==> config.mk <==
export PLATFORM = asap7
export DESIGN_NAME = hci_core_r_decoupler
export DESIGN_NICKNAME = d
export VERILOG_FILES = /design/src/rtl/hci_core_r_decoupler.sv
export SDC_FILE = /design/constraint.sdc
export NUM_CORES = 1
export LEC_CHECK = 0
export ABC_CLOCK_PERIOD_IN_PS = 846
export BUFFER_PORTS_ARGS = -buffer_cell BUFx3_ASAP7_75t_R
export CORE_MARGIN = 1
export CORE_UTILIZATION = 40
export CORNER = WC
export DETAILED_ROUTE_END_ITERATION = 10
export GPL_ROUTABILITY_DRIVEN = 1
export MAX_ROUTING_LAYER = M5
export PLACE_DENSITY = 0.61
export SYNTH_ARGS = -nofsm -noshare
export SYNTH_HDL_FRONTEND = slang
export SYNTH_SLANG_ARGS = --single-unit
export TNS_END_PERCENT = 100
==> constraint.sdc <==
# times in ps, capacitances in fF
create_clock -name clk_i -period 846 [get_ports clk_i]
set_clock_uncertainty 5 [all_clocks]
set_input_delay 0 -clock clk_i [delete_from_list [all_inputs] [get_ports clk_i]]
set_output_delay 0 -clock clk_i [all_outputs]
set_load 1 [all_outputs]
==> src/rtl/hci_core_r_decoupler.sv <==
// Read-only TCDM response decoupler between a streamer source master port and the HCI interconnect.
// Latency: request path combinational; response 1 cycle through the FIFO (0 cycles when bypassed).
// Backpressure: a read is issued only while a response slot is reserved, so tgt_lrdy_i low never loses data.
//
// Ports
//   clk_i, rst_i, clear_i        clock, synchronous active-high reset, synchronous soft clear (same effect)
//   tgt_req_i/tgt_add_i          read request and byte address from the streamer source
//   tgt_gnt_o                    grant back to the source (interconnect grant of a credited request)
//   tgt_lrdy_i                   source ready to accept a response
//   tgt_r_valid_o/tgt_r_data_o   response to the source (FWFT head of the response FIFO)
//   init_req_o/init_add_o        request to the interconnect, address passed through
//   init_wen_o                   tied to 1 (read only)
//   init_gnt_i                   interconnect grant
//   init_r_valid_i/init_r_data_i interconnect response
//   outstanding_o                reads granted but not yet answered
//   empty_o                      no buffered data and nothing in flight
//   err_o                        sticky: a response arrived with nothing in flight
//
// Optional feature macro: HCI_R_DECOUPLER_BYPASS_EN
//   When defined, a response arriving while the FIFO is empty and tgt_lrdy_i is high is forwarded
//   combinationally to tgt_r_* and not stored. Otherwise every response is stored first.

module hci_core_r_decoupler #(
    parameter int unsigned ADDR_WIDTH = 32,
    parameter int unsigned DATA_WIDTH = 32,
    parameter int unsigned FIFO_DEPTH = 4
) (
    input  logic                                 clk_i,
    input  logic                                 rst_i,
    input  logic                                 clear_i,

    input  logic                                 tgt_req_i,
    input  logic [ADDR_WIDTH-1:0]                tgt_add_i,
    output logic                                 tgt_gnt_o,
    input  logic                                 tgt_lrdy_i,
    output logic                                 tgt_r_valid_o,
    output logic [DATA_WIDTH-1:0]                tgt_r_data_o,

    output logic                                 init_req_o,
    output logic [ADDR_WIDTH-1:0]                init_add_o,
    output logic                                 init_wen_o,
    input  logic                                 init_gnt_i,
    input  logic                                 init_r_valid_i,
    input  logic [DATA_WIDTH-1:0]                init_r_data_i,

    output logic [$clog2(FIFO_DEPTH+1)-1:0]      outstanding_o,
    output logic                                 empty_o,
    output logic                                 err_o
);

    localparam int unsigned CNT_W = $clog2(FIFO_DEPTH + 1);
    localparam int unsigned PTR_W = $clog2(FIFO_DEPTH);

    localparam logic [CNT_W:0]   CREDIT_MAX = (CNT_W + 1)'(FIFO_DEPTH);
    localparam logic [PTR_W-1:0] PTR_LAST   = PTR_W'(FIFO_DEPTH - 1);

    // ------------------------------------------------------------------
    // State
    // ------------------------------------------------------------------
    logic [DATA_WIDTH-1:0] fifo_mem [FIFO_DEPTH];
    logic [PTR_W-1:0]      wr_ptr;
    logic [PTR_W-1:0]      rd_ptr;
    logic [CNT_W-1:0]      fifo_cnt;
    logic [CNT_W-1:0]      outstanding;
    logic                  err_q;

    // ------------------------------------------------------------------
    // Control
    // ------------------------------------------------------------------
    logic            soft_rst;
    logic [CNT_W:0]  credit_sum;
    logic            credit_ok;
    logic            fifo_empty;
    logic            issue;
    logic            resp_ok;
    logic            resp_stray;
    logic            bypass_take;
    logic            push;
    logic            pop;

    assign soft_rst   = rst_i | clear_i;
    assign fifo_empty = (fifo_cnt == '0);

    // Every buffered entry and every in-flight read holds one slot. Only registered
    // state feeds the credit, so tgt_lrdy_i never reaches init_req_o combinationally;
    // a slot freed by a pop becomes usable on the following cycle.
    assign credit_sum = {1'b0, fifo_cnt} + {1'b0, outstanding};
    assign credit_ok  = (credit_sum < CREDIT_MAX);

    assign init_req_o = tgt_req_i & credit_ok & ~soft_rst;
    assign init_add_o = tgt_add_i;
    assign init_wen_o = 1'b1;
    assign issue      = init_req_o & init_gnt_i;
    assign tgt_gnt_o  = issue;

    // A response with nothing in flight cannot belong to any read we issued
    // (typically a late answer to a read that was dropped by a clear): discard it.
    assign resp_ok    = init_r_valid_i & (outstanding != '0);
    assign resp_stray = init_r_valid_i & (outstanding == '0);

`ifdef HCI_R_DECOUPLER_BYPASS_EN
    // Forwarding only with an empty FIFO keeps responses in issue order.
    assign bypass_take = resp_ok & fifo_empty & tgt_lrdy_i;

    assign tgt_r_valid_o = ~fifo_empty | bypass_take;
    always_comb begin
        tgt_r_data_o = '0;
        if (!fifo_empty) begin
            tgt_r_data_o = fifo_mem[rd_ptr];
        end else if (bypass_take) begin
            tgt_r_data_o = init_r_data_i;
        end
    end
`else
    assign bypass_take = 1'b0;

    assign tgt_r_valid_o = ~fifo_empty;
    // Drive zero while empty so the data port is defined from reset onward
    // regardless of stale storage contents.
    assign tgt_r_data_o  = fifo_empty ? '0 : fifo_mem[rd_ptr];
`endif

    assign push = resp_ok & ~bypass_take;
    assign pop  = ~fifo_empty & tgt_lrdy_i;

    // ------------------------------------------------------------------
    // Response storage (contents need no reset; validity lives in fifo_cnt)
    // ------------------------------------------------------------------
    always_ff @(posedge clk_i) begin
        if (push && !soft_rst) begin
            fifo_mem[wr_ptr] <= init_r_data_i;
        end
    end

    // ------------------------------------------------------------------
    // Pointers and counters
    // ------------------------------------------------------------------
    always_ff @(posedge clk_i) begin
        if (soft_rst) begin
            wr_ptr      <= '0;
            rd_ptr      <= '0;
            fifo_cnt    <= '0;
            outstanding <= '0;
            err_q       <= 1'b0;
        end else begin
            // Explicit wrap so depths that are not a power of two work.
            if (push) begin
                wr_ptr <= (wr_ptr == PTR_LAST) ? '0 : wr_ptr + PTR_W'(1);
            end
            if (pop) begin
                rd_ptr <= (rd_ptr == PTR_LAST) ? '0 : rd_ptr + PTR_W'(1);
            end

            // Credit rule guarantees fifo_cnt + outstanding <= FIFO_DEPTH, so
            // neither counter can overflow and push never meets a full FIFO.
            fifo_cnt    <= fifo_cnt + CNT_W'(push) - CNT_W'(pop);
            outstanding <= outstanding + CNT_W'(issue) - CNT_W'(resp_ok);

            if (resp_stray) begin
                err_q <= 1'b1;
            end
        end
    end

    assign outstanding_o = outstanding;
    assign empty_o       = fifo_empty & (outstanding == '0);
    assign err_o         = err_q;

endmodule
==> results of run 1 <==
==> state kept, by name, summed over array words and instances, names as in the netlist, named ones only <==
register / cells
fifo_cnt: 3
rd_ptr: 2
wr_ptr: 2
outstanding_o: 3
fifo_mem: 128
err_o: 1
==> layer usage <==
layer / track usage (%) / wire length (um) / vias to the layer above
M1: - / - / 2952
M2: 16.8 / 794 / 3657
M3: 15.3 / 925 / 298
M4: 2.40 / 111 / 109
M5: 2.30 / 82 / 0
M6: - / 0 / 0
M7: - / 0 / -
==> area by class of cell <==
type	count	area, um2
fillers	1295	116
multi-input cells	467	44.9
flip-flops and latches	141	41.2
repair buffers	300	23.2
clock buffers	21	4.88
inverters	76	3.35
well taps	114	3.32
clock inverters	11	1.69
tie cells	1	0.0437
==> worst reg2reg max path: stages (launching register included) <==
cell and delay, ps:
DFFHQNx1 106, AND3x1 72, INVx2 91, OA211x2 120, OAI21x1 33, FAx1 34, XOR2x2 59, XNOR2x2 53
AND2x2 29
==> timing repair <==
item                                   in CTS  in global routing
setup buffers                               0                  0
hold buffers                              184                 29
endpoints found under the hold margin     173                 29
==> cells in the mapped netlist (all sizes together) <==
cell type,n,area [um2]
OR5,1,0.117
AND4,1,0.102
OA211,66,7.70
AND2,9,0.787
OAI21,3,0.350
TIEHI,1,0.0437
NAND2,97,8.49
AO21,98,8.57
XOR2,3,0.481
MAJ,1,0.131
INV,76,3.34
AND5,4,0.467
AO211,1,0.233
OA21,65,6.63
NOR2,100,8.75
AOI21,1,0.117
OR2,2,0.175
OR3,3,0.262
NOR3,1,0.160
BUF,89,7.57
AND3,6,0.525
DFFHQN,141,41.1
NAND3,1,0.160
XNOR2,2,0.321
FA,2,0.408
==> final timing paths <==
check | slack [ps] | endpoint
min | 9 | fifo_mem[1][4]$_DFFE_PP_
max reg2reg | 244 | fifo_cnt[2]$_SDFF_PP0_
min reg2reg | 93 | fifo_mem[3][27]$_DFFE_PP_
max | 224 | tgt_r_data_o[6]
==> power by group through the flow <==
stage / Sequential (mW) / Clock, mW / Combinational (mW)
CTS: 0.178 / 0.172 / 0.0499
finish: 0.178 / 0.170 / 0.0520
global route: 0.178 / 0.178 / 0.0547
floorplan: 0.182 / 0 / 0.0329
global placement: 0.183 / 0 / 0.0378
detailed placement: 0.183 / 0 / 0.0382
==> metrics by stage <==
| stage | worst slack (ps) | std cells | power (mW) | hold slack [ps] |
|---|---|---|---|---|
| 2_1_floorplan | 357 | 774 | 0.215 | 7.72 |
| 3_3_place_gp | 247 | 886 | 0.221 | -4.98 |
| 3_5_place_dp | 237 | 886 | 0.221 | -4.98 |
| 4_1_cts | 218 | 1102 | 0.400 | -4.98 |
| 5_1_grt | 193 | 1131 | 0.411 | 4.59 |
| 6_report | 224 | 1131 | 0.400 | 9.21 |
==> cell families (layout without fill, tap and decap cells) <==
family / count (synthesis) / in the layout / synth area share, %
simple gates: 225 / 225 / 20.6
xor+xnor: 5 / 5 / 0.827
compound gates: 234 / 234 / 24.3
flops: 141 / 141 / 42.4
fa+ha+maj: 3 / 3 / 0.556
other cells: 1 / 1 / 0.0451
buf+inv: 165 / 408 / 11.2
==> flow_summary.html, run 1 <==
<table>
<tr><th>Metric</th><th>Value</th></tr>
<tr><th colspan="2">Route</th></tr>
<tr><td>Wire length per cell</td><td>1.69 um</td></tr>
<tr><td>Final WL</td><td>roughly 1900 um</td></tr>
<tr><td>Pre-Repair DR Iteration Count</td><td>4</td></tr>
<tr><td>Vias per cell</td><td>between 6 and 7</td></tr>
<tr><td>Count of antenna-violating nets left after detailed routing</td><td>0</td></tr>
<tr><td>Initial drt markers</td><td>167</td></tr>
<tr><td>Detailed-route DRC error count</td><td>0</td></tr>
<tr><td>Via total after detailed routing</td><td>7016</td></tr>
<tr><th colspan="2">Timing</th></tr>
<tr><td>Worst-Margin Slew</td><td>around 260 ps</td></tr>
<tr><td>Hold Violations, Final</td><td>0</td></tr>
<tr><td>Max-slew violations</td><td>0</td></tr>
<tr><td>Shortest period the worst path allows</td><td>~620 ps</td></tr>
<tr><td>Total negative setup slack</td><td>0 ps</td></tr>
<tr><td>Achievable clock frequency</td><td>1610 MHz</td></tr>
<tr><td>Slew headroom</td><td>18.6%</td></tr>
<tr><td>Setup repair after global routing missed its margin</td><td>false</td></tr>
<tr><td>Part of the cycle the worst path needs</td><td>between 70% and 80%</td></tr>
<tr><td>Number of failing setup endpoints in the final timing report</td><td>0</td></tr>
<tr><th colspan="2">Global routing</th></tr>
<tr><td>Via count of the first global-routing pass</td><td>roughly 6800</td></tr>
<tr><td>Aggregate global-route resource usage</td><td>9.83%</td></tr>
<tr><td>Pin count of the biggest net entering global routing</td><td>65</td></tr>
<tr><td>Wire length of the first global-routing pass</td><td>3040 um</td></tr>
<tr><td>Total gr overflow</td><td>0</td></tr>
<tr><th colspan="2">Clock tree</th></tr>
<tr><td>H-tree depth</td><td>4</td></tr>
<tr><td>Cts repair resizes</td><td>0</td></tr>
<tr><td>TritonCTS clock tree</td><td>done</td></tr>
<tr><td>Clock Sinks</td><td>~140</td></tr>
<tr><td>Cell at the root of the clock tree</td><td>BUFx4</td></tr>
<tr><td>Cts bufs inserted</td><td>17</td></tr>
<tr><td>Worst-path clk slew</td><td>24 ps</td></tr>
<tr><td>Clock latency of the later-clocked register in the worst-skew pair</td><td>123 ps</td></tr>
<tr><td>Buffer depth of the longest clock path</td><td>2</td></tr>
<tr><th colspan="2">Critical path</th></tr>
<tr><td>Critical path arrival</td><td>a little over 600 ps</td></tr>
<tr><td>Critical path capture point type</td><td>output port</td></tr>
<tr><td>Worst path cell trace</td><td>BUFx2 &gt; NAND2x1 &gt; OA211x2 &gt; OA21x2 &gt; BUFx3</td></tr>
<tr><td>Family of cells with the greatest summed delay on the critical path</td><td>flip-flops</td></tr>
<tr><td>Slowest stage cell, crit path</td><td>DFFHQNx3</td></tr>
<tr><td>Buf+Inv Stages, Crit Path</td><td>2</td></tr>
<tr><td>Sort of element at the start of the critical path</td><td>flop</td></tr>
<tr><td>Setup Crit Path Kind</td><td>flop to output port</td></tr>
<tr><td>Slowest Stage Delay on Critical Path</td><td>approximately 190 ps</td></tr>
<tr><td>Required time of the worst setup path</td><td>about 840 ps</td></tr>
<tr><td>Crit path depth</td><td>5</td></tr>
<tr><td>Critical R2R Launch</td><td>fifo_cnt[0]$_SDFF_PP0_</td></tr>
<tr><td>Crit Path Max Fanout</td><td>between 40 and 50</td></tr>
<tr><td>R2r worst-path depth</td><td>8</td></tr>
<tr><th colspan="2">Power</th></tr>
<tr><td>IR Drop Worst-Case VDD</td><td>between 1000 and 1500 uV</td></tr>
<tr><td>Internal power</td><td>between 0.3 and 0.4 mW</td></tr>
<tr><td>Power share of the clock group</td><td>between 40% and 50%</td></tr>
<tr><td>Comb pwr share</td><td>roughly an eighth</td></tr>
<tr><td>Leakage dissipation</td><td>around 1700 nW</td></tr>
<tr><td>Seq pwr share</td><td>44.5%</td></tr>
<tr><td>Sw Share</td><td>approximately 23%</td></tr>
<tr><td>Net switching power of the design</td><td>roughly 0.091 mW</td></tr>
<tr><td>Total power per unit cell area</td><td>approximately 3300 nW/um2</td></tr>
<tr><th colspan="2">Place</th></tr>
<tr><td>Detail Placement HPWL</td><td>between 1000 and 1500 um</td></tr>
<tr><td>Post-placement cell area</td><td>approximately 100 um2</td></tr>
<tr><td>Weighted congestion at the end of routability-driven global placement</td><td>0.538</td></tr>
<tr><td># port buffers</td><td>between 70 and 80</td></tr>
<tr><th colspan="2">Yosys</th></tr>
<tr><td>#FFs+latches synth</td><td>around 140</td></tr>
<tr><td>Part of the Yosys area used for sequential elements</td><td>between 40% and 50%</td></tr>
<tr><td>Synthesized area per cell</td><td>0.125 um2</td></tr>
<tr><td>Number of library cell types mapped by synthesis</td><td>30</td></tr>
<tr><td>Syn_nets</td><td>847</td></tr>
<tr><td>Yosys warning total</td><td>1</td></tr>
<tr><td>Synthesized netlist cell count</td><td>around 770</td></tr>
<tr><td>Cell area after technology mapping</td><td>between 90 and 100 um2</td></tr>
<tr><th colspan="2">Die</th></tr>
<tr><td>Number of top-level pins</td><td>between 100 and 150</td></tr>
<tr><td>Floorplan core area</td><td>239 um2</td></tr>
<tr><td>Die area</td><td>a little over 300 um2</td></tr>
<tr><td>Initial core utilization</td><td>40.7%</td></tr>
<tr><td>Die Ht</td><td>17.6 um</td></tr>
<tr><td>Number of cell rows</td><td>57</td></tr>
<tr><td>Die X</td><td>roughly 18 um</td></tr>
<tr><th colspan="2">Finish</th></tr>
<tr><td>Most frequent cells in the layout</td><td>216 x BUFx2, 139 x DFFHQNx1, 100 x NOR2x1</td></tr>
<tr><td>NumNets Final</td><td>about 1100</td></tr>
<tr><td>Antenna diode count</td><td>0</td></tr>
<tr><td>Most common library cell in the layout ignoring fill and taps</td><td>BUFx2</td></tr>
<tr><td>Layout area overhead</td><td>26.4%</td></tr>
<tr><td>Share of cells above drive strength 1</td><td>between 40% and 50%</td></tr>
<tr><td>Final core utilization</td><td>approximately 51%</td></tr>
<tr><td>Cell area after layout</td><td>roughly 120 um2</td></tr>
<tr><th colspan="2">Run status</th></tr>
<tr><td>Run status</td><td>complete, no violations</td></tr>
<tr><th colspan="2">Run</th></tr>
<tr><td>Max Cap Viol</td><td>0</td></tr>
<tr><th colspan="2">Worst hold path</th></tr>
<tr><td>Hold Crit Start</td><td>init_r_data_i[4]</td></tr>
<tr><td>Type of the tightest min-delay check</td><td>primary input to flop</td></tr>
<tr><td>Worst hold path depth</td><td>6</td></tr>
</table>
(Power assumes the default switching activity.)
==> run 2: changes to the inputs <==
- ABC_CLOCK_PERIOD_IN_PS: 846 -> 540
- PLACE_DENSITY: 0.61 -> 0.63
- clock period: 846 -> 540 ps (I/O delays scaled with it)
==> flow_summary.html, run 2 (same netlist as run 1, synthesis figures left out) <==
<table>
<tr><th>Metric</th><th>Value</th></tr>
<tr><th colspan="2">Run status</th></tr>
<tr><td>Run status</td><td>complete, no violations</td></tr>
<tr><th colspan="2">Power</th></tr>
<tr><td>Leakage dissipation</td><td>about 1700 nW</td></tr>
<tr><td>Total power per unit cell area</td><td>roughly 5000 nW/um2</td></tr>
<tr><td>IR Drop Worst-Case VDD</td><td>1810 uV</td></tr>
<tr><th colspan="2">Clock tree</th></tr>
<tr><td>Clock Sinks</td><td>141</td></tr>
<tr><td>Cts bufs inserted</td><td>17</td></tr>
<tr><td>Worst-path clk slew</td><td>around 22 ps</td></tr>
<tr><td>Buffer depth of the longest clock path</td><td>2</td></tr>
<tr><td>TritonCTS clock tree</td><td>done</td></tr>
<tr><td>H-tree depth</td><td>4</td></tr>
<tr><td>Cell at the root of the clock tree</td><td>BUFx4</td></tr>
<tr><td>Clock latency of the later-clocked register in the worst-skew pair</td><td>between 100 and 150 ps</td></tr>
<tr><th colspan="2">Critical path</th></tr>
<tr><td>Worst path cell trace</td><td>BUFx5 &gt; OA211x2 &gt; OA21x2 &gt; BUFx3</td></tr>
<tr><td>Slowest Stage Delay on Critical Path</td><td>138 ps</td></tr>
<tr><td>R2r worst-path depth</td><td>8</td></tr>
<tr><td>Setup slack of the most critical reg-to-reg path</td><td>56 ps</td></tr>
<tr><td>Family of cells with the greatest summed delay on the critical path</td><td>flip-flops</td></tr>
<tr><td>Buf+Inv Stages, Crit Path</td><td>2</td></tr>
<tr><td>Slowest stage cell, crit path</td><td>DFFHQNx3</td></tr>
<tr><td>Critical path arrival</td><td>between 500 and 600 ps</td></tr>
<tr><td>Critical R2R Launch</td><td>fifo_cnt[0]$_SDFF_PP0_</td></tr>
<tr><td>Endpoint of the worst register-to-register path</td><td>fifo_cnt[2]$_SDFF_PP0_</td></tr>
<tr><td>Sort of element at the start of the critical path</td><td>flop</td></tr>
<tr><td>Critical path capture point type</td><td>output port</td></tr>
<tr><td>Required time of the worst setup path</td><td>535 ps</td></tr>
<tr><td>Setup Crit Path Kind</td><td>flop to output port</td></tr>
<tr><td>Crit Path Max Fanout</td><td>48</td></tr>
<tr><th colspan="2">Route</th></tr>
<tr><td>Initial drt markers</td><td>~100</td></tr>
<tr><td>Detailed-route DRC error count</td><td>0</td></tr>
<tr><td>Vias per cell</td><td>~6.1</td></tr>
<tr><td>Count of antenna-violating nets left after detailed routing</td><td>0</td></tr>
<tr><td>Final WL</td><td>1820 um</td></tr>
<tr><td>Pre-Repair DR Iteration Count</td><td>2</td></tr>
<tr><td>Wire length per cell</td><td>1.60 um</td></tr>
<tr><td>Via total after detailed routing</td><td>approximately 7000</td></tr>
<tr><th colspan="2">Place</th></tr>
<tr><td>Detail Placement HPWL</td><td>1000 um</td></tr>
<tr><td>Placed instance count</td><td>890</td></tr>
<tr><td>Post-placement cell area</td><td>about 100 um2</td></tr>
<tr><td>Weighted congestion at the end of routability-driven global placement</td><td>0.531</td></tr>
<tr><td># port buffers</td><td>slightly below 80</td></tr>
<tr><th colspan="2">Finish</th></tr>
<tr><td>Most frequent cells in the layout</td><td>218 x BUFx2, 139 x DFFHQNx1, 100 x NOR2x1</td></tr>
<tr><td>Antenna diode count</td><td>0</td></tr>
<tr><td>Most flops, register</td><td>fifo_mem</td></tr>
<tr><td>Finished Layout Cells</td><td>between 1000 and 1500</td></tr>
<tr><td>Fillers</td><td>~1300</td></tr>
<tr><td>Most common library cell in the layout ignoring fill and taps</td><td>BUFx2</td></tr>
<tr><td>Layout area overhead</td><td>26.0%</td></tr>
<tr><td>Final core utilization</td><td>approximately half</td></tr>
<tr><td>Cell area after layout</td><td>between 100 and 150 um2</td></tr>
<tr><td>Flip-flop count of the largest register after layout</td><td>~130</td></tr>
<tr><td>Share of cells above drive strength 1</td><td>47.9%</td></tr>
<tr><td>NumNets Final</td><td>between 1000 and 1500</td></tr>
<tr><th colspan="2">Run</th></tr>
<tr><td>Max Cap Viol</td><td>0</td></tr>
<tr><th colspan="2">Die</th></tr>
<tr><td>Floorplan core area</td><td>between 200 and 250 um2</td></tr>
<tr><td>Number of top-level pins</td><td>between 100 and 150</td></tr>
<tr><td>Number of cell rows</td><td>57</td></tr>
<tr><td>Die area</td><td>309 um2</td></tr>
<tr><td>Die Ht</td><td>17.6 um</td></tr>
<tr><td>Die X</td><td>approximately 18 um</td></tr>
<tr><td>Initial core utilization</td><td>around two fifths</td></tr>
<tr><th colspan="2">Global routing</th></tr>
<tr><td>Via count of the first global-routing pass</td><td>6649</td></tr>
<tr><td>Pin count of the biggest net entering global routing</td><td>65</td></tr>
<tr><td>Total gr overflow</td><td>0</td></tr>
<tr><td>Wire length of the first global-routing pass</td><td>around 3000 um</td></tr>
<tr><td>Aggregate global-route resource usage</td><td>9.51%</td></tr>
<tr><th colspan="2">Worst hold path</th></tr>
<tr><td>Type of the tightest min-delay check</td><td>primary input to flop</td></tr>
<tr><td>Worst hold path depth</td><td>7</td></tr>
<tr><td>Hold Crit Start</td><td>tgt_lrdy_i</td></tr>
<tr><th colspan="2">Timing</th></tr>
<tr><td>Number of failing setup endpoints in the final timing report</td><td>0</td></tr>
<tr><td>Worst-Margin Slew</td><td>168 ps</td></tr>
<tr><td>Slew headroom</td><td>47.5%</td></tr>
<tr><td>Worst hold slack across all endpoints</td><td>approximately 11 ps</td></tr>
<tr><td>Achievable clock frequency</td><td>just under 2000 MHz</td></tr>
<tr><td>Setup repair after global routing missed its margin</td><td>false</td></tr>
<tr><td>Total negative setup slack</td><td>0 ps</td></tr>
<tr><td>Shortest period the worst path allows</td><td>between 500 and 600 ps</td></tr>
<tr><td>Max-slew violations</td><td>0</td></tr>
<tr><td>Hold Violations, Final</td><td>0</td></tr>
<tr><td>Part of the cycle the worst path needs</td><td>between 90% and 100%</td></tr>
</table>
==> run 2: changes by cell type in the layout (fill, tap and decap cells not counted) <==
cell / change
BUFx4f: +2
BUFx10: +2
BUFx2: +2
CKINVDCx6p67: -1
BUFx6f: +3
BUFx3: +1
INVx6: -2
BUFx24: -1
CKINVDCx5p33: -2
==> run 2: cell type report <==
class                      count  area, um2  area share, %
multi-input combinational    467       44.9           36.8
inverter                      76       3.35           2.74
timing repair buffer         304       23.7           19.4
sequential                   141       41.2           33.7
clock buffer                  26       5.23           4.28
tie                            1     0.0437         0.0358
clock inverter                 6      0.467          0.382
tap                          114       3.32           2.72
==> run 2: worst max path at each step <==
stage | start | endpoint | slack [ps] | cells after the start
final | flop | tgt_r_data_o[21] | 29 | 4
after global routing | flop | tgt_r_data_o[27] | 8 | 5
after CTS | fifo_cnt[0]$_SDFF_PP0_ | tgt_r_data_o[1] | 14 | 5
after detailed placement | fifo_cnt[0]$_SDFF_PP0_ | fifo_cnt[2]$_SDFF_PP0_ | 66 | 8
after global placement | fifo_cnt[0]$_SDFF_PP0_ | fifo_cnt[2]$_SDFF_PP0_ | 67 | 8
after floorplan | fifo_cnt[0]$_SDFF_PP0_ | fifo_cnt[2]$_SDFF_PP0_ | 51 | 9
==> run 2: tightest hold or removal path: cells and delay by family <==
| family | cells | cell delay [ps] |
|---|---|---|
| compound gates | 1 | 14 |
| simple gates | 1 | 25 |
| buf+inv | 5 | 120 |
==> run 2: what timing repair did <==
action | CTS | global route
setup buffers | 0 | 0
setup endpoints to repair | 0 | 29
endpoints found under the hold margin | 173 | 28
hold buffers | 185 | 28
gates resized for setup | 0 | 1
==> run 2: through the flow <==
stage	total power, mW	worst slack [ps]
2_1_floorplan	0.337	50.6
3_3_place_gp	0.346	66.7
6_report	0.614	28.8
5_1_grt	0.632	7.59
3_5_place_dp	0.346	65.8
4_1_cts	0.614	14.3
==> run 2: report_power, final <==
part	leakage, nW	switching (mW)	internal, mW
registers	462	0.0108	0.267
clock network	115	0.0950	0.161
logic	1120	0.0250	0.0540
total	1690	0.131	0.482
==> run 2: per-layer routing <==
metal,share of wire (%),GRT usage [%],wire (um)
M5,4.6,2.62,83
M3,46,14.3,832
M6,0,-,0
M2,43,16.5,775
M4,6.9,2.40,125
M7,0,-,0
